**config.mk**
```make
export PLATFORM = ihp-sg13g2
export DESIGN_NAME = mac_digit_sequencer_flat
export DESIGN_NICKNAME = d
export VERILOG_FILES = /design/src/rtl/mac_digit_sequencer_pkg.sv /design/src/rtl/mac_digit_sequencer_if.sv /design/src/rtl/mac_digit_sequencer_mult.sv /design/src/rtl/mac_digit_sequencer.sv /design/src/flat_wrapper.sv
export SDC_FILE = /design/constraint.sdc
export NUM_CORES = 1
export LEC_CHECK = 0
export ABC_AREA = 1
export BUFFER_PORTS_ARGS = -buffer_cell sg13g2_buf_2
export CORE_AREA = 18 18 158 119
export CTS_CLUSTER_SIZE = 8
export DETAILED_ROUTE_END_ITERATION = 10
export DIE_AREA = 0 0 176 137
export GPL_TIMING_DRIVEN = 0
export PLACE_DENSITY = 0.82
export SETUP_SLACK_MARGIN = 0.05
export SYNTH_ARGS = -nofsm -noshare
export SYNTH_HDL_FRONTEND = slang
export SYNTH_SLANG_ARGS = --single-unit
```
**constraint.sdc**
```tcl
create_clock -name clk -period 2.9 [get_ports clk]
set_input_delay 0.58 -clock clk [delete_from_list [all_inputs] [get_ports clk]]
set_output_delay 0.58 -clock clk [all_outputs]
set_load 0.03 [all_outputs]
```
**src/rtl/mac_digit_sequencer_pkg.sv**
```systemverilog
// mac_seq_pkg
// Shared definitions for the digit-serial MAC sequencer:
//   - precision mode encodings (mode_e)
//   - sequencer FSM state encoding (state_e)
//   - default accumulator width (ACC_W_DEF)
//   - helpers mapping a mode to its operand mask and last digit index,
//     and picking one 2-bit digit out of an 8-bit operand.
package mac_seq_pkg;

    localparam int ACC_W_DEF = 24;

    typedef enum logic [1:0] {
        MODE_2B  = 2'b00,
        MODE_4B  = 2'b01,
        MODE_8B  = 2'b10,
        MODE_RSV = 2'b11
    } mode_e;

    typedef enum logic [1:0] {
        S_IDLE = 2'b00,
        S_MUL  = 2'b01,
        S_ACC  = 2'b10,
        S_DONE = 2'b11
    } state_e;

    // Index of the last 2-bit digit (N-1); reserved mode runs as 8-bit.
    function automatic logic [1:0] last_digit(input mode_e m);
        case (m)
            MODE_2B: last_digit = 2'd0;
            MODE_4B: last_digit = 2'd1;
            default: last_digit = 2'd3;
        endcase
    endfunction

    // Operand bits above the selected precision are forced to zero.
    function automatic logic [7:0] width_mask(input mode_e m);
        case (m)
            MODE_2B: width_mask = 8'h03;
            MODE_4B: width_mask = 8'h0F;
            default: width_mask = 8'hFF;
        endcase
    endfunction

    function automatic logic [1:0] digit_sel(input logic [7:0] v, input logic [1:0] idx);
        case (idx)
            2'd0:    digit_sel = v[1:0];
            2'd1:    digit_sel = v[3:2];
            2'd2:    digit_sel = v[5:4];
            default: digit_sel = v[7:6];
        endcase
    endfunction

endpackage

```
**src/rtl/mac_digit_sequencer_if.sv**
```systemverilog
// mac_digit_sequencer_if
// Operand/result handshake bundle for mac_digit_sequencer.
//   in_valid/in_ready : operand pair handshake (op_a, op_b, mode, acc_clr)
//   out_valid/out_ready : result handshake (acc_out)
//   cfg_err           : sticky reserved-mode flag
// Modports: master = operand producer / result consumer, slave = sequencer.
interface mac_digit_sequencer_if #(
    parameter int ACC_W = 24
);
    logic             in_valid;
    logic             in_ready;
    logic [7:0]       op_a;
    logic [7:0]       op_b;
    logic [1:0]       mode;
    logic             acc_clr;
    logic             out_valid;
    logic             out_ready;
    logic [ACC_W-1:0] acc_out;
    logic             cfg_err;

    modport master (
        output in_valid, op_a, op_b, mode, acc_clr, out_ready,
        input  in_ready, out_valid, acc_out, cfg_err
    );

    modport slave (
        input  in_valid, op_a, op_b, mode, acc_clr, out_ready,
        output in_ready, out_valid, acc_out, cfg_err
    );
endinterface

```
**src/rtl/mac_digit_sequencer_mult.sv**
```systemverilog
// digit_mult2
// Combinational 2x2 unsigned multiplier built from two shifted AND rows.
//   a_i : 2-bit multiplicand digit
//   b_i : 2-bit multiplier digit
//   p_o : 4-bit product (max 3*3 = 9)
module digit_mult2 (
    input  logic [1:0] a_i,
    input  logic [1:0] b_i,
    output logic [3:0] p_o
);
    logic [3:0] row0;
    logic [3:0] row1;

    assign row0 = {2'b00, a_i}       & {4{b_i[0]}};
    assign row1 = {1'b0, a_i, 1'b0}  & {4{b_i[1]}};
    assign p_o  = row0 + row1;
endmodule

```
**src/rtl/mac_digit_sequencer.sv**
```systemverilog
// mac_digit_sequencer
// Digit-serial multiply-accumulate: an accepted operand pair is multiplied
// one 2x2 digit pair per cycle through a single digit_mult2, then the
// 16-bit product is added into the ACC_W-bit running accumulator.
//   clk  : clock, rising edge
//   rst  : asynchronous active-high reset
//   bus  : mac_digit_sequencer_if.slave (operand and result handshakes,
//          acc_out, cfg_err)
//
// state  | meaning
// -------+------------------------------------------------------------
// S_IDLE | in_ready high, waiting for an operand pair
// S_MUL  | one digit pair per cycle, N*N cycles, product accumulates
// S_ACC  | single cycle: fold product into acc_out
// S_DONE | out_valid high, acc_out held until out_ready
module mac_digit_sequencer
    import mac_seq_pkg::*;
#(
    parameter int ACC_W = ACC_W_DEF
) (
    input  logic                  clk,
    input  logic                  rst,
    mac_digit_sequencer_if.slave  bus
);

    state_e           state_q;
    logic [7:0]       a_q;
    logic [7:0]       b_q;
    logic [1:0]       last_q;
    logic             clr_q;
    logic [1:0]       i_q;
    logic [1:0]       j_q;
    logic [15:0]      prod_q;
    logic [ACC_W-1:0] acc_q;
    logic             in_ready_q;
    logic             out_valid_q;
    logic             cfg_err_q;

    mode_e            in_mode;
    logic [7:0]       in_mask;
    logic [1:0]       a_dig;
    logic [1:0]       b_dig;
    logic [3:0]       pp;
    logic [2:0]       ij_sum;
    logic [3:0]       shift_amt;
    logic [15:0]      prod_d;
    logic [ACC_W-1:0] acc_d;

    assign in_mode = mode_e'(bus.mode);
    assign in_mask = width_mask(in_mode);

    assign a_dig = digit_sel(a_q, i_q);
    assign b_dig = digit_sel(b_q, j_q);

    digit_mult2 u_mult (
        .a_i (a_dig),
        .b_i (b_dig),
        .p_o (pp)
    );

    // Digit pair (i, j) carries weight 4^(i+j), i.e. a shift of 2*(i+j).
    assign ij_sum    = {1'b0, i_q} + {1'b0, j_q};
    assign shift_amt = {ij_sum, 1'b0};
    assign prod_d    = prod_q + (16'(pp) << shift_amt);

    // Wraps modulo 2^ACC_W by construction.
    assign acc_d = (clr_q ? '0 : acc_q) + ACC_W'(prod_q);

    always_ff @(posedge clk or posedge rst) begin
        if (rst) begin
            state_q     <= S_IDLE;
            a_q         <= '0;
            b_q         <= '0;
            last_q      <= '0;
            clr_q       <= 1'b0;
            i_q         <= '0;
            j_q         <= '0;
            prod_q      <= '0;
            acc_q       <= '0;
            in_ready_q  <= 1'b1;
            out_valid_q <= 1'b0;
            cfg_err_q   <= 1'b0;
        end else begin
            case (state_q)
                S_IDLE: begin
                    // in_ready is high throughout IDLE, so in_valid alone
                    // completes the handshake here.
                    if (bus.in_valid) begin
                        a_q        <= bus.op_a & in_mask;
                        b_q        <= bus.op_b & in_mask;
                        last_q     <= last_digit(in_mode);
                        clr_q      <= bus.acc_clr;
                        prod_q     <= '0;
                        i_q        <= '0;
                        j_q        <= '0;
                        in_ready_q <= 1'b0;
                        state_q    <= S_MUL;
                        if (in_mode == MODE_RSV) begin
                            cfg_err_q <= 1'b1;
                        end
                    end
                end

                S_MUL: begin
                    prod_q <= prod_d;
                    if (j_q == last_q) begin
                        j_q <= '0;
                        if (i_q == last_q) begin
                            i_q     <= '0;
                            state_q <= S_ACC;
                        end else begin
                            i_q <= i_q + 2'd1;
                        end
                    end else begin
                        j_q <= j_q + 2'd1;
                    end
                end

                S_ACC: begin
                    acc_q       <= acc_d;
                    out_valid_q <= 1'b1;
                    state_q     <= S_DONE;
                end

                S_DONE: begin
                    if (bus.out_ready) begin
                        out_valid_q <= 1'b0;
                        in_ready_q  <= 1'b1;
                        state_q     <= S_IDLE;
                    end
                end

                default: begin
                    out_valid_q <= 1'b0;
                    in_ready_q  <= 1'b1;
                    state_q     <= S_IDLE;
                end
            endcase
        end
    end

    assign bus.in_ready  = in_ready_q;
    assign bus.out_valid = out_valid_q;
    assign bus.acc_out   = acc_q;
    assign bus.cfg_err   = cfg_err_q;

endmodule

```
**src/flat_wrapper.sv**
```systemverilog
// flat-port wrapper written by rule: the top's interface ports become plain ports
module mac_digit_sequencer_flat import mac_seq_pkg::*;
#(
    parameter int ACC_W = ACC_W_DEF
)
  (clk, rst, bus_in_valid, bus_op_a, bus_op_b, bus_mode, bus_acc_clr, bus_out_ready, bus_in_ready, bus_out_valid, bus_acc_out, bus_cfg_err);
  mac_digit_sequencer_if #(.ACC_W(ACC_W)) bus_i ();
  input  logic clk;
  input  logic rst;
  input wire logic [$bits(bus_i.in_valid)-1:0] bus_in_valid;
  input wire logic [$bits(bus_i.op_a)-1:0] bus_op_a;
  input wire logic [$bits(bus_i.op_b)-1:0] bus_op_b;
  input wire logic [$bits(bus_i.mode)-1:0] bus_mode;
  input wire logic [$bits(bus_i.acc_clr)-1:0] bus_acc_clr;
  input wire logic [$bits(bus_i.out_ready)-1:0] bus_out_ready;
  output wire logic [$bits(bus_i.in_ready)-1:0] bus_in_ready;
  output wire logic [$bits(bus_i.out_valid)-1:0] bus_out_valid;
  output wire logic [$bits(bus_i.acc_out)-1:0] bus_acc_out;
  output wire logic [$bits(bus_i.cfg_err)-1:0] bus_cfg_err;
  assign bus_i.in_valid = bus_in_valid;
  assign bus_i.op_a = bus_op_a;
  assign bus_i.op_b = bus_op_b;
  assign bus_i.mode = bus_mode;
  assign bus_i.acc_clr = bus_acc_clr;
  assign bus_i.out_ready = bus_out_ready;
  assign bus_in_ready = bus_i.in_ready;
  assign bus_out_valid = bus_i.out_valid;
  assign bus_acc_out = bus_i.acc_out;
  assign bus_cfg_err = bus_i.cfg_err;
  mac_digit_sequencer #(.ACC_W(ACC_W)) u_core (.clk(clk), .rst(rst), .bus(bus_i));
endmodule
```
Yosys cells after proc, flatten, opt, wreduce, memory -nomap -nowiden
Cells that the tools add are included.
W data, S select, Z words.
{"block": "word_totals", "regBits": 68, "out_inout_bits": 27}
{"block": "op_classes", "add_sub_neg": 6, "n_eq_ne": 15, "shifts": 1, "muxes": 23, "bitwise": 4, "n_reduce_logical": 14}
{"cell": "$pmux W16 S2", "count": 1}
{"cell": "$add A24 B16 Y24", "count": 1}
{"cell": "$mux W24", "count": 1}
{"cell": "$add A16 B16 Y16", "count": 1}
{"cell": "$and A8 B8 Y8", "count": 2}
{"cell": "$mux W16", "count": 1}
{"cell": "$mux W2", "count": 8}
{"cell": "$pmux W8 S2", "count": 1}
{"cell": "$shl A4 B4 Y16", "count": 1}
{"cell": "$pmux W2 S2", "count": 3}
{"cell": "$pmux W2 S3", "count": 2}
{"cell": "$eq A2 B2 Y1 const B", "count": 5}
{"cell": "$reduce_and A3 Y1", "count": 3}
{"cell": "$eq A2 B1 Y1 const B", "count": 4}
{"cell": "$logic_not A2 Y1", "count": 4}
{"cell": "$pmux W2 S4", "count": 1}
{"cell": "$reduce_and A2 Y1", "count": 3}
{"cell": "$reduce_bool A2 Y1", "count": 3}
{"cell": "$add A2 B1 Y2 const B", "count": 2}
{"cell": "$add A4 B4 Y4", "count": 1}
{"cell": "$and A2 B4 Y4", "count": 1}
{"cell": "$and A3 B4 Y4", "count": 1}
{"cell": "$eq A2 B2 Y1", "count": 2}
{"cell": "$ne A2 B1 Y1 const B", "count": 2}
{"cell": "5 further kinds", "count": 9}

Longest topological paths before layout
Gate-level depths: netlist of run 1.
{"block": "depth", "ltp_word": 7, "mapped_depth": 31, "depth_no_buf": 30}

Hierarchy
Synthesis of run 1 repeated with hierarchy kept, for this count alone.
{"block": "hier_totals", "cells_unflattened": 600, "area_unflattened_um2": 7956.0}
{"mod": "mac_digit_sequencer", "n_inst": 1, "cells_per_inst": 592, "area_each_um2": 7885.2}
{"mod": "digit_mult2", "n_inst": 1, "cells_per_inst": 8, "area_each_um2": 70.8}

Least setup slack after synthesis of run 1
Ideal clock, no wire load.
{"block": "synth_timing", "path_kind": "flip-flop to flip-flop", "startpoint": "register u_core.acc_q[1] (netlist: u_core.bus.acc_out[1])", "endpoint": "register u_core.acc_q[19] (netlist: u_core.bus.acc_out[19])", "setup_ps": 126, "t_arrival_ps": 2245, "path_slack_ps": 529, "stages_incl_launch_ff": 26, "n_path_buf": 0, "cell_sequence": "dfrbpq_1 nand2_1 xnor2_1 nand2_1 nand2b_1 nand2_1 nand2_1 o21ai_1 a21oi_2 o21ai_1 a21oi_2 nor2_1 nor2_1 o21ai_1 o21ai_1 nand2_2 o21ai_1 nand3_1 nand2_1 nand2_1 nand2_2 nand2_2 nor2_1 nand2_1 nor2_1 xnor2_1"}
{"block": "synth_via", "elab_chain_cells": 2}
{"element": "start: declaration", "line": "mac_digit_sequencer.sv:34", "text": "logic [ACC_W-1:0] acc_q;"}
{"element": "start signal: assignment", "line": "mac_digit_sequencer.sv:79", "text": "acc_q <= '0;"}
{"element": "start signal: assignment", "line": "mac_digit_sequencer.sv:120", "text": "acc_q <= acc_d;"}
{"element": "$mux W24", "line": "mac_digit_sequencer.sv:67", "text": "assign acc_d = (clr_q ? '0 : acc_q) + ACC_W'(prod_q);"}
{"element": "$add A24 B16 Y24", "line": "mac_digit_sequencer.sv:67"}
No other way between the ends.
A chain may end at the register's enable or synchronous reset.

Worst setup path after layout of run 1
{"block": "layout_timing", "startpoint": "register u_core.j_q[1]", "endpoint": "register u_core.prod_q[15]"}
{"block": "layout_via", "elab_chain_cells": 7}
{"element": "start: declaration", "line": "mac_digit_sequencer.sv:32", "text": "logic [1:0] j_q;"}
{"element": "start signal: assignment", "line": "mac_digit_sequencer.sv:115", "text": "j_q <= j_q + 2'd1;"}
{"element": "$eq A2 B2 Y1 (tied with other cells)", "line": "mac_digit_sequencer_pkg.sv:45", "text": "case (idx)"}
{"element": "$pmux W2 S3", "line": "mac_digit_sequencer_pkg.sv:45"}
{"element": "$and A2 B4 Y4 / $and A3 B4 Y4 (equally long branches)", "line": "mac_digit_sequencer_mult.sv:14, mac_digit_sequencer_mult.sv:15"}
{"element": "$add A4 B4 Y4", "line": "mac_digit_sequencer_mult.sv:16", "text": "assign p_o = row0 + row1;"}
{"element": "$shl A4 B4 Y16 (*)", "line": "mac_digit_sequencer.sv:64", "text": "assign prod_d = prod_q + (16'(pp) << shift_amt);"}
{"element": "$add A16 B16 Y16 (*)", "line": "mac_digit_sequencer.sv:64"}
{"element": "$pmux W16 S2 (*)", "line": "mac_digit_sequencer.sv:84", "text": "case (state_q)"}
{"element": "end signal: assignment", "line": "mac_digit_sequencer.sv:105", "text": "prod_q <= prod_d;"}
{"element": "end: declaration", "line": "mac_digit_sequencer.sv:33", "text": "logic [15:0] prod_q;"}
Mark *: on every way between the ends. The rest lies on a longest branch, timed or not.

==> results of run 1 <==
[state kept, by name, indices dropped and copies added, names as in the netlist]
register / flops
u_core.a_q: 8
u_core.b_q: 8
u_core.bus.acc_out: 24
u_core.bus.cfg_err: 1
u_core.bus.in_ready: 1
u_core.bus.out_valid: 1
u_core.clr_q: 1
u_core.i_q: 2
u_core.j_q: 2
u_core.last_q: 2
u_core.prod_q: 16
u_core.state_q: 2
[power groups by stage]
| stage | Sequential, W | Combinational [W] | Clock, W |
|---|---|---|---|
| floorplan | 0.00205 | 0.00109 | 0 |
| global placement | 0.00198 | 0.00152 | 0 |
| detailed placement | 0.00199 | 0.00167 | 0 |
| CTS | 0.00199 | 0.00173 | 0.00121 |
| global route | 0.00202 | 0.00212 | 0.00125 |
| finish | 0.00199 | 0.00193 | 0.00119 |
[layout make-up]
type	count	area, um2
sequential	68	3340
timing repair buffer	135	1160
clock inverter	12	65.3
clock buffer	17	749
inverter	92	526
multi-input combinational	439	4100
buffer	17	207
fill	591	3590
[cell families after synthesis]
group           after synthesis  synth area share [%]
mux                           3                 0.677
xor+xnor                     36                  6.50
simple gates                292                  29.8
buf+inv                     109                  8.98
compound gates              108                  12.6
flops                        68                  41.4
[what timing repair did]
| item | CTS | global route |
|---|---|---|
| setup buffers | 29 | 34 |
| resized for setup | 7 | 47 |
| pin swaps | 11 | 31 |
| setup endpoints to repair | 9 | 15 |
[cells in the final DEF, fill, tap and decap left out, types with 3 or more instances in the layout]
cell and instances:
nor2_2 11, buf_8 7, buf_1 89, nor2_1 64, buf_16 17, mux2_1 3, nor3_1 7, a21oi_1 46
dfrbpq_2 3, o21ai_1 51, nand3_1 61, buf_2 52, nand3b_1 6, and3_1 3, inv_4 4, nand2_2 26
dfrbpq_1 65, nor2b_1 9, nand2b_1 11, inv_1 98, nand2_1 88, buf_4 4, a21o_1 3, a21oi_2 6
xnor2_1 31, xor2_1 5
[stage by stage]
stage | hold WS (ns) | area [um2] | cells
final | 0.291 | 10100 | 780
after floorplan | 0.268 | 8040 | 616
after detailed placement | 0.282 | 8690 | 694
after global routing | 0.313 | 10100 | 780
after global placement | 0.274 | 8480 | 664
after CTS | 0.289 | 9730 | 752
[synthesized netlist by cell type]
cell type / count / area, um2
nand2_1: 102 / 740
nand3b_1: 6 / 76.2
inv_2: 2 / 14.5
inv_4: 2 / 21.8
nor2b_1: 11 / 99.8
buf_16: 1 / 45.4
nor3_1: 8 / 72.6
nand3_1: 61 / 553
mux2_1: 3 / 54.4
a21oi_1: 48 / 435
o21ai_1: 51 / 463
buf_1: 10 / 72.6
nand2_2: 12 / 131
buf_4: 1 / 14.5
a22oi_1: 2 / 21.7
nor2_1: 73 / 530
a21oi_2: 4 / 58.1
nand4_1: 2 / 21.8
xor2_1: 5 / 72.6
buf_2: 3 / 27.2
a21o_1: 3 / 38.1
and3_1: 3 / 38.1
nand2b_1: 11 / 99.8
xnor2_1: 31 / 450
inv_1: 88 / 479
buf_8: 2 / 47.2
and2_1: 1 / 9.07
nor2_2: 2 / 21.8
dfrbpq_1: 68 / 3330
[how the worst max path moves through the flow]
| stage | to | slack, ns | from | cells after the start |
|---|---|---|---|---|
| after floorplan | u_core.bus.acc_out[19] | 0.53 | u_core.bus.acc_out[1] | 25 |
| after global placement | u_core.bus.acc_out[19] | 0.27 | u_core.clr_q | 26 |
| after detailed placement | u_core.prod_q[15] | -0.18 | u_core.j_q[1] | 28 |
| after CTS | u_core.prod_q[15] | 0.05 | u_core.j_q[1] | 33 |
| after global routing | u_core.prod_q[15] | -0.11 | u_core.j_q[0] | 30 |
| final | u_core.prod_q[15] | 0.14 | u_core.j_q[1] | 30 |
[per-layer routing]
metal | part of all wire [%] | GRT usage [%]
Metal2 | 50 | 26.0
Metal4 | 8.2 | 0.388
Metal3 | 41 | 15.5
Metal5 | 0.43 | 0
[worst max-delay path: cells and delay by family, from the launching register on]
| kind | cells | cell delay, ns |
|---|---|---|
| xor+xnor | 1 | 0.12 |
| buf+inv | 5 | 0.46 |
| compound gates | 3 | 0.30 |
| flops | 1 | 0.21 |
| simple gates | 21 | 1.56 |
==> results.md, run 1 <==
* Status: finished with violations
* Failing checks: fanout limit
* N_taps at 0
* Critical path arrival at 2.93 ns
* Flops & latches, synth at 68
* Sw Share at 34.5%
* Hold WC Path Type: reg -> reg
* Tot GR Track Use at 10.2%
* Util after Layout at 73.8%
* DIE HEIGHT at 137 um
* Nets at 793
* Minimum clock period at 2.76 ns
* Routed vias/inst at 6.13
* Leak at 305 nW
* Clock root buffer master: buf_8
* # Max-Cap Violations at 0
* Final Hold Vio Count at 0
* RR Endpoint: u_core.prod_q[15]
* Clk sinks at 68
* Routed wire length at 18800 um
* Hold Buf Count CTS at 0
* Count of unique library cells instantiated by Yosys at 29
* Area of the mapped netlist at 8040 um2
* Max-fanout violation count at 1
* Relative slew slack at 86.1%
* Vias in the first global route at 4315
* Initial core utilization at 58.6%
* Pre-CTS setup slack at -0.184 ns
* First-pass GRT wire length at 28300 um
* FF-to-FF Start: u_core.j_q[1]
* Synth Instances at 616
* Pwr Total at 0.00512 W
* DRC Markers at 0
* Metal2 wire length at 9360 um
* Endpoints failing setup at 0
* Worst hold path depth at 1
* R2R cell count at 30
* Setup WS post-layout at 0.136 ns
* Worst path max stage delay at 0.21 ns
* Crit-path slowest cell: dfrbpq_2
* Routed Antenna Nets at 0
* Hold EP: u_core.bus.cfg_err
* Syn Nets at 639
* CP required at 3.07 ns
* Wirelength per Cell at 24.1 um
* Clk Latency, worst-skew pair at 0.30 ns
* I/O pin cnt at 50
* R2r setup slk at 0.14 ns
* Layout area overhead at 26.1%
* Die area at 24100 um2
* Synth Warn # at 1
* Clock-pin slew on the worst setup and hold paths at 0.03 ns
* Initial DRC Count at 406
* Row count at 26
* Switch Pwr at 0.00177 W
* CP dominant cell by count: nand2_1
* Final Slew Violations at 0
* H-tree Lvls at 4
* Combinational Power Share at 37.8%
* PwrDens at 505 nW/um2
* Actual slew at the worst max-slew pin at 0.350 ns
* Clk buf depth at 2
* Setup TNS at 0 ns
* Syn avg cell area at 13.1 um2
* DR WL Metal4 at 1540 um
* Fin crit share at 95.3%
* Hold path startpoint: u_core.bus.cfg_err
* CTS tree: built
* I/O Buffers at 48
* Sequential power share at 38.9%
* Max Clock Freq at 362 MHz
* DRT Pass-1 Iters at 5
* Final Wtd Congestion at 0.479
* VDD IR-drop max at 7.70 mV
* Nature of the critical path endpoint: flop
* # diodes at 0
* Int Power at 0.00335 W
* Initial antenna violation count at 0
* CP max FO at 8
* Seq/Total Area, Yosys at 41.4%
* Worst Skew at 0.0108 ns
* Total gr overflow at 0
* Metal3 WL at 7790 um
* Kind of critical path: reg -> reg
* Unrepaired setup endpoints after global routing: yes
* Largest net degree at the start of global routing at 17
* Routed via count at 4780
* Share of cells above drive strength 1 at 17.3%
* Clk pwr share at 23.3%
* Setup crit start kind: flop
* TritonCTS Buffers at 17
* DIE WIDTH at 176 um
* Hpwl dp at 13200 um
* Core area at 13700 um2
(Power assumes the default switching activity.)
==> inputs of run 2 (changes only) <==
--- a/config.mk
+++ b/config.mk
@@ -12,7 +12,7 @@
 export DETAILED_ROUTE_END_ITERATION = 10
 export DIE_AREA = 0 0 176 137
 export GPL_TIMING_DRIVEN = 0
-export PLACE_DENSITY = 0.82
+export PLACE_DENSITY_LB_ADDON = 0.15
 export SETUP_SLACK_MARGIN = 0.05
 export SYNTH_ARGS = -nofsm -noshare
 export SYNTH_HDL_FRONTEND = slang
==> run 2 against run 1 <==
Effect of this change: the flow still finishes with violations (fanout limit); register-to-register slack worse by 0.08 ns; critical endpoint is now u_core.prod_q[14]; wire length up 0.61%; design area up 1.5%; via count down 0.38%; power up 1.5%; highest routed layer unchanged; sequential power about the same; worst hold slack better by 0.0026 ns.
==> results.md, run 2 (synthesis gave the netlist of run 1 again) <==
* Largest net degree at the start of global routing at 17 (unchanged)
* Hold WC Path Type: reg -> reg
* DRT Pass-1 Iters at 4 (-1)
* # Max-Cap Violations at 0 (unchanged)
* Critical path startpoint: u_core.j_q[1]
* Clk buf depth at 2 (unchanged)
* Row count at 26 (unchanged)
* DIE WIDTH at 176 um (unchanged)
* Area after DPL at 8690 um2 (unchanged)
* TritonCTS Buffers at 17 (unchanged)
* Final Hold Vio Count at 0 (unchanged)
* DIE HEIGHT at 137 um (unchanged)
* Routed Antenna Nets at 0 (unchanged)
* Routed via count at 4762 (-0.38%)
* Max Clock Freq at 351 MHz (-2.8%)
* First-pass GRT wire length at 28700 um (+1.4%)
* PwrDens at 505 nW/um2 (about the same)
* Wirelength per Cell at 23.7 um (-1.4%)
* Clk sinks at 68 (unchanged)
* Initial antenna violation count at 0 (unchanged)
* Failing checks: fanout limit
* Final Wtd Congestion at 0.484 (+1.1%)
* Most frequent cells in the layout: 103 x buf_1, 98 x inv_1, 89 x nand2_1, 65 x dfrbpq_1, 64 x nor2_1
* Max-fanout violation count at 1 (unchanged)
* Total gr overflow at 0 (unchanged)
* Util after Layout at 75.0% (+1.1 points)
* Clk Latency, worst-skew pair at 0.30 ns (about the same)
* Metal3 WL at 8370 um (+7.4%)
* Tot GR Track Use at 10.2% (+0.065 points)
* VDD IR-drop max at 21.6 mV (+180%)
* Core area at 13700 um2 (unchanged)
* Final Slew Violations at 0 (unchanged)
* CP required at 3.07 ns (about the same)
* Endpoints failing setup at 0 (unchanged)
* Hpwl dp at 13100 um (-0.56%)
* Minimum clock period at 2.85 ns (+0.0810 ns)
* Leading cell type in the layout, fill and taps excluded: buf_1
* FF-to-FF Start: u_core.j_q[1]
* Relative slew slack at 89.1% (+3.0 points)
* Worst path max stage delay at 0.20 ns (about the same)
* Nature of the critical path endpoint: flop
* Fin crit share at 98.1% (+2.8 points)
* Max FFs per register at 24 (unchanged)
* Critical path arrival at 3.02 ns (+0.09 ns)
* Die area at 24100 um2 (unchanged)
* I/O Buffers at 48 (unchanged)
* Actual slew at the worst max-slew pin at 0.274 ns (-0.0756 ns)
* Initial DRC Count at 380 (-6.4%)
* Crit path max-delay family: simple AND/OR/NAND/NOR gates
* R2R cell count at 30 (unchanged)
* Routed vias/inst at 5.98 (-2.4%)
* Metal2 wire length at 9200 um (-1.8%)
* Crit-path slowest cell: dfrbpq_2
* Share of cells above drive strength 1 at 16.8% (-0.47 points)
* Post-route cell area at 10300 um2 (+1.5%)
* Nets at 809 (+2.0%)
* Hold EP: u_core.a_q[2]
* Routed wire length at 18900 um (+0.61%)
* Leak at 298 nW (-2.6%)
* Initial core utilization at 58.6% (unchanged)
* I/O pin cnt at 50 (unchanged)
* WP buf/inv at 7 (+2)
* Status: finished with violations
* RR Endpoint: u_core.prod_q[14]
* DR WL Metal4 at 1260 um (-18%)
* R2r setup slk at 0.05 ns (-0.08 ns)
* N_taps at 0 (unchanged)
* Clock-pin slew on the worst setup and hold paths at 0.03 ns (about the same)
* Worst Skew at 0.00700 ns (-0.00376 ns)
* Layout area overhead at 28.0%
* Vias in the first global route at 4462 (+3.4%)
* Hold path startpoint: u_core.a_q[2]
* # diodes at 0 (unchanged)
* CP max FO at 8 (unchanged)
* H-tree Lvls at 4 (unchanged)
* DRC Markers at 0 (unchanged)
* Kind of critical path: reg -> reg
* Setup crit start kind: flop
* CTS tree: built
* Clock root buffer master: buf_8
* Fill count at 593 (+0.34%)
* Setup TNS at 0 ns (unchanged)
* Worst hold path depth at 2 (+1)
==> run 2: metal layers <==
metal | vias up | GRT usage (%) | share of wire, %
Metal5 | - | 0 | 0.34
Metal4 | 12 | 0.0925 | 6.7
Metal3 | 253 | 17.1 | 44
Metal2 | 2125 | 24.5 | 49
Metal1 | 2372 | - | -
==> run 2: where the power goes <==
part           internal (W)  total (W)  switching, W
Clock              0.000837    0.00119      0.000350
Sequential          0.00179    0.00198      0.000191
Combinational      0.000784    0.00203       0.00124
Total               0.00341    0.00519       0.00178
==> run 2: how the worst max path moves through the flow <==
stage | endpoint | slack, ns | depth (start not counted)
after floorplan | u_core.bus.acc_out[19] | 0.53 | 25
after global placement | u_core.bus.acc_out[19] | 0.19 | 25
after detailed placement | u_core.prod_q[14] | -0.31 | 26
after CTS | u_core.bus.acc_out[19] | 0.05 | 26
after global routing | u_core.prod_q[14] | -0.12 | 30
final | u_core.prod_q[14] | 0.05 | 30
==> run 2: area by class of cell <==
type / instances / area [um2] / share of cell area, %
buffer: 17 / 207 / 2.01
clock inverter: 12 / 65.3 / 0.635
multi-input combinational: 439 / 4080 / 39.7
sequential: 68 / 3340 / 32.4
timing repair buffer: 151 / 1330 / 12.9
inverter: 92 / 523 / 5.08
clock buffer: 17 / 749 / 7.28
==> run 2: repair_timing <==
action,4_1_cts,5_1_grt
endpoints found under the setup margin,13,15
setup buffers,43,39
hold buffers,0,0
gates resized for setup,13,41
pin swaps,9,21
==> run 2: through the flow <==
stage	hold WS, ns	std cells	total power [W]	setup slack [ns]
finish	0.294	796	0.00519	0.0550
global route	0.304	796	0.00548	-0.124
CTS	0.289	766	0.00499	0.0516
detailed placement	0.279	694	0.00367	-0.312
global placement	0.275	664	0.00352	0.188
floorplan	0.268	616	0.00314	0.529
==> run 2: tightest hold or removal path: cells and delay by family (launching register included) <==
kind	cells	cell delay, ns
flip-flops	1	0.18
AND/OR/NAND/NOR	1	0.04
AO/OA/AOI/OAI	1	0.04
==> inputs of run 3 (changes only) <==
--- a/config.mk
+++ b/config.mk
@@ -7,13 +7,14 @@
 export LEC_CHECK = 0
 export ABC_AREA = 1
 export BUFFER_PORTS_ARGS = -buffer_cell sg13g2_buf_2
-export CORE_AREA = 18 18 158 119
+export CORE_AREA = 18 18 165 125
 export CTS_CLUSTER_SIZE = 8
 export DETAILED_ROUTE_END_ITERATION = 10
-export DIE_AREA = 0 0 176 137
+export DIE_AREA = 0 0 183 143
 export GPL_TIMING_DRIVEN = 0
 export PLACE_DENSITY_LB_ADDON = 0.15
 export SETUP_SLACK_MARGIN = 0.05
+export SLEW_MARGIN = 20
 export SYNTH_ARGS = -nofsm -noshare
 export SYNTH_HDL_FRONTEND = slang
 export SYNTH_SLANG_ARGS = --single-unit
==> constraint.sdc (replaced) <==
create_clock -name clk -period 2.55 [get_ports clk]
set_input_delay 0.51 -clock clk [delete_from_list [all_inputs] [get_ports clk]]
set_output_delay 0.51 -clock clk [all_outputs]
set_load 0.03 [all_outputs]
==> run 3 against run 2 <==
Effect of this change: the flow finishes with violations (fanout limit, setup timing); design area increased by 5.8%; sequential share of layout area shrank 1.8 points; flip-flop and latch count unchanged; global-route usage grew 0.35 points; wire length increased by 2.4%; register-to-register slack worse by 0.25 ns; count of clock-buffer cells in the layout did not move; critical path depth decreased by 2; cell count up 8.3%; non-clock buffer count up 66; utilization is 4.7 points lower; critical path type unchanged; critical endpoint unchanged.
==> results.md, run 3 (synthesis gave the netlist of run 1 again) <==
* Status: finished with violations
* Failing checks: fanout limit, setup timing
* Initial core utilization at 51.9% (-6.7 points)
* Nets at 875 (+8.2%)
* Relative slew slack at 86.8% (-2.3 points)
* Crit-path slowest cell: dfrbpq_2
* CP max FO at 7 (-1)
* First-pass GRT wire length at 31200 um (+8.6%)
* Vias in the first global route at 4899 (+9.8%)
* Critical path arrival at 2.92 ns (-0.10 ns)
* Max FFs per register at 24 (unchanged)
* Clk sinks at 68 (unchanged)
* Routed Antenna Nets at 0 (unchanged)
* DIE HEIGHT at 143 um (+4.4%)
* Grt Metal4 use at 0.536% (+0.44 points)
* Metal2 Usage GRT at 26.7% (+2.1 points)
* Placed Cells at 694 (unchanged)
* N_taps at 0 (unchanged)
* WP buf/inv at 6 (-1)
* I/O pin cnt at 50 (unchanged)
* Actual slew at the worst max-slew pin at 0.332 ns (+0.0576 ns)
* Routed wire length at 19300 um (+2.4%)
* DIE WIDTH at 183 um (+4.0%)
* Final non-filler cell total at 862 (+8.3%)
* PwrDens at 550 nW/um2 (+8.9%)
* Leak at 370 nW (+24%)
* CP required at 2.73 ns (-0.34 ns)
* Leading cell type in the layout, fill and taps excluded: buf_1
* CP dominant cell by count: nand2_2
* Layer with the highest usage: Metal2
* H-tree Lvls at 4 (unchanged)
* Pre-CTS setup slack at -0.658 ns (-0.346 ns)
* Setup WS post-layout at -0.191 ns (-0.246 ns)
* DRC Markers at 0 (unchanged)
* Core area at 15500 um2 (+13%)
* Final Wtd Congestion at 0.489 (+1.1%)
* Worst Skew at 0.00806 ns (+0.00107 ns)
* Tot GR Track Use at 10.6% (+0.35 points)
* Final Hold Vio Count at 0 (unchanged)
* Initial antenna violation count at 0 (unchanged)
* Endpoints failing setup at 7 (+7)
* Max-fanout violation count at 1 (unchanged)
* # Max-Cap Violations at 0 (unchanged)
* Setup crit start kind: flop
* Fin crit share at 107% (+9.4 points)
* DRT Pass-1 Iters at 4 (unchanged)
* Share of cells above drive strength 1 at 17.9% (+1.0 points)
* Max Clock Freq at 365 MHz (+3.8%)
* Nature of the critical path endpoint: flop
* Row count at 28 (+7.7%)
* Kind of critical path: reg -> reg
* Pwr Total at 0.00598 W (+15%)
* TritonCTS Buffers at 17 (unchanged)
* Util after Layout at 70.3% (-4.7 points)
* Minimum clock period at 2.74 ns (-0.104 ns)
* Setup TNS at -0.671 ns (-0.671 ns)
* Initial DRC Count at 307 (-19%)
* Final Slew Violations at 0 (unchanged)
* Crit path max-delay family: simple AND/OR/NAND/NOR gates
* GR Util Metal3 at 16.6% (-0.52 points)
* VDD IR-drop max at 7.39 mV (-66%)
* Total gr overflow at 0 (unchanged)
* Clock-pin slew on the worst setup and hold paths at 0.03 ns (about the same)
* Hpwl dp at 12800 um (-2.1%)
* Most frequent cells in the layout: 165 x buf_1, 99 x inv_1, 78 x nand2_1, 65 x dfrbpq_1, 62 x nor2_1
* Hold WC Path Type: reg -> reg
* Largest net degree at the start of global routing at 17 (unchanged)
* CTS tree: built
* Layout area overhead at 35.4%
* Unrepaired setup endpoints after global routing: yes
* Die area at 26200 um2 (+8.5%)
* Routed vias/inst at 5.64 (-5.7%)
* Clk buf depth at 2 (unchanged)
* # diodes at 0 (unchanged)
* Routed via count at 4863 (+2.1%)
* I/O Buffers at 48 (unchanged)
* Clk Latency, worst-skew pair at 0.30 ns (about the same)
* Wirelength per Cell at 22.4 um (-5.4%)
* Fill count at 743 (+25%)
* R2r setup slk at -0.19 ns (-0.25 ns)
* Worst path max stage delay at 0.20 ns (about the same)
* Clock root buffer master: buf_8
-- run 3: report_power, final --
group	switching (W)	internal (W)
Combinational	0.00142	0.000958
Sequential	0.000215	0.00204
Clock	0.000405	0.000952
Total	0.00204	0.00395
-- run 3: per-stage QoR --
stage          hold slack, ns  cell area [um2]
2_1_floorplan           0.268             8040
3_3_place_gp            0.274             8480
3_5_place_dp            0.284             8690
4_1_cts                 0.292            10900
5_1_grt                 0.311            10900
6_report                0.291            10900
-- run 3: final timing paths --
kind                               startpoint            endpoint  depth (start not counted)
min                        u_core.bus.cfg_err  u_core.bus.cfg_err                          1
min in group asynchronous                 rst   u_core.prod_q[13]                          3
min reg2reg                u_core.bus.cfg_err  u_core.bus.cfg_err                          1
max in group asynchronous                 rst   u_core.prod_q[14]                          5
max reg2reg                     u_core.j_q[1]   u_core.prod_q[14]                         28
max                             u_core.j_q[1]   u_core.prod_q[14]                         28
-- run 3: routing by layer --
| layer | share of wire [%] | wire length, um | vias to the layer above |
|---|---|---|---|
| Metal3 | 45 | 8680 | 173 |
| Metal4 | 5.2 | 998 | 2 |
| Metal5 | 0.072 | 14 | - |
| Metal1 | - | - | 2519 |
| Metal2 | 50 | 9660 | 2169 |
-- run 3: cell type report --
type / instances / area [um2] / area share (%)
buffer: 17 / 221 / 2.03
clock buffer: 17 / 749 / 6.88
clock inverter: 12 / 65.3 / 0.600
inverter: 92 / 521 / 4.78
multi-input combinational: 439 / 4150 / 38.1
sequential: 68 / 3340 / 30.6
timing repair buffer: 217 / 1840 / 16.9
-- run 3: what timing repair did --
| action | CTS | global route |
|---|---|---|
| setup buffers | 152 | 26 |
| hold endpoints to repair | 0 | 0 |
| resized for setup | 53 | 25 |
| hold buffers | 0 | 0 |
| endpoints found under the setup margin | 21 | 21 |
| pin swaps | 21 | 24 |
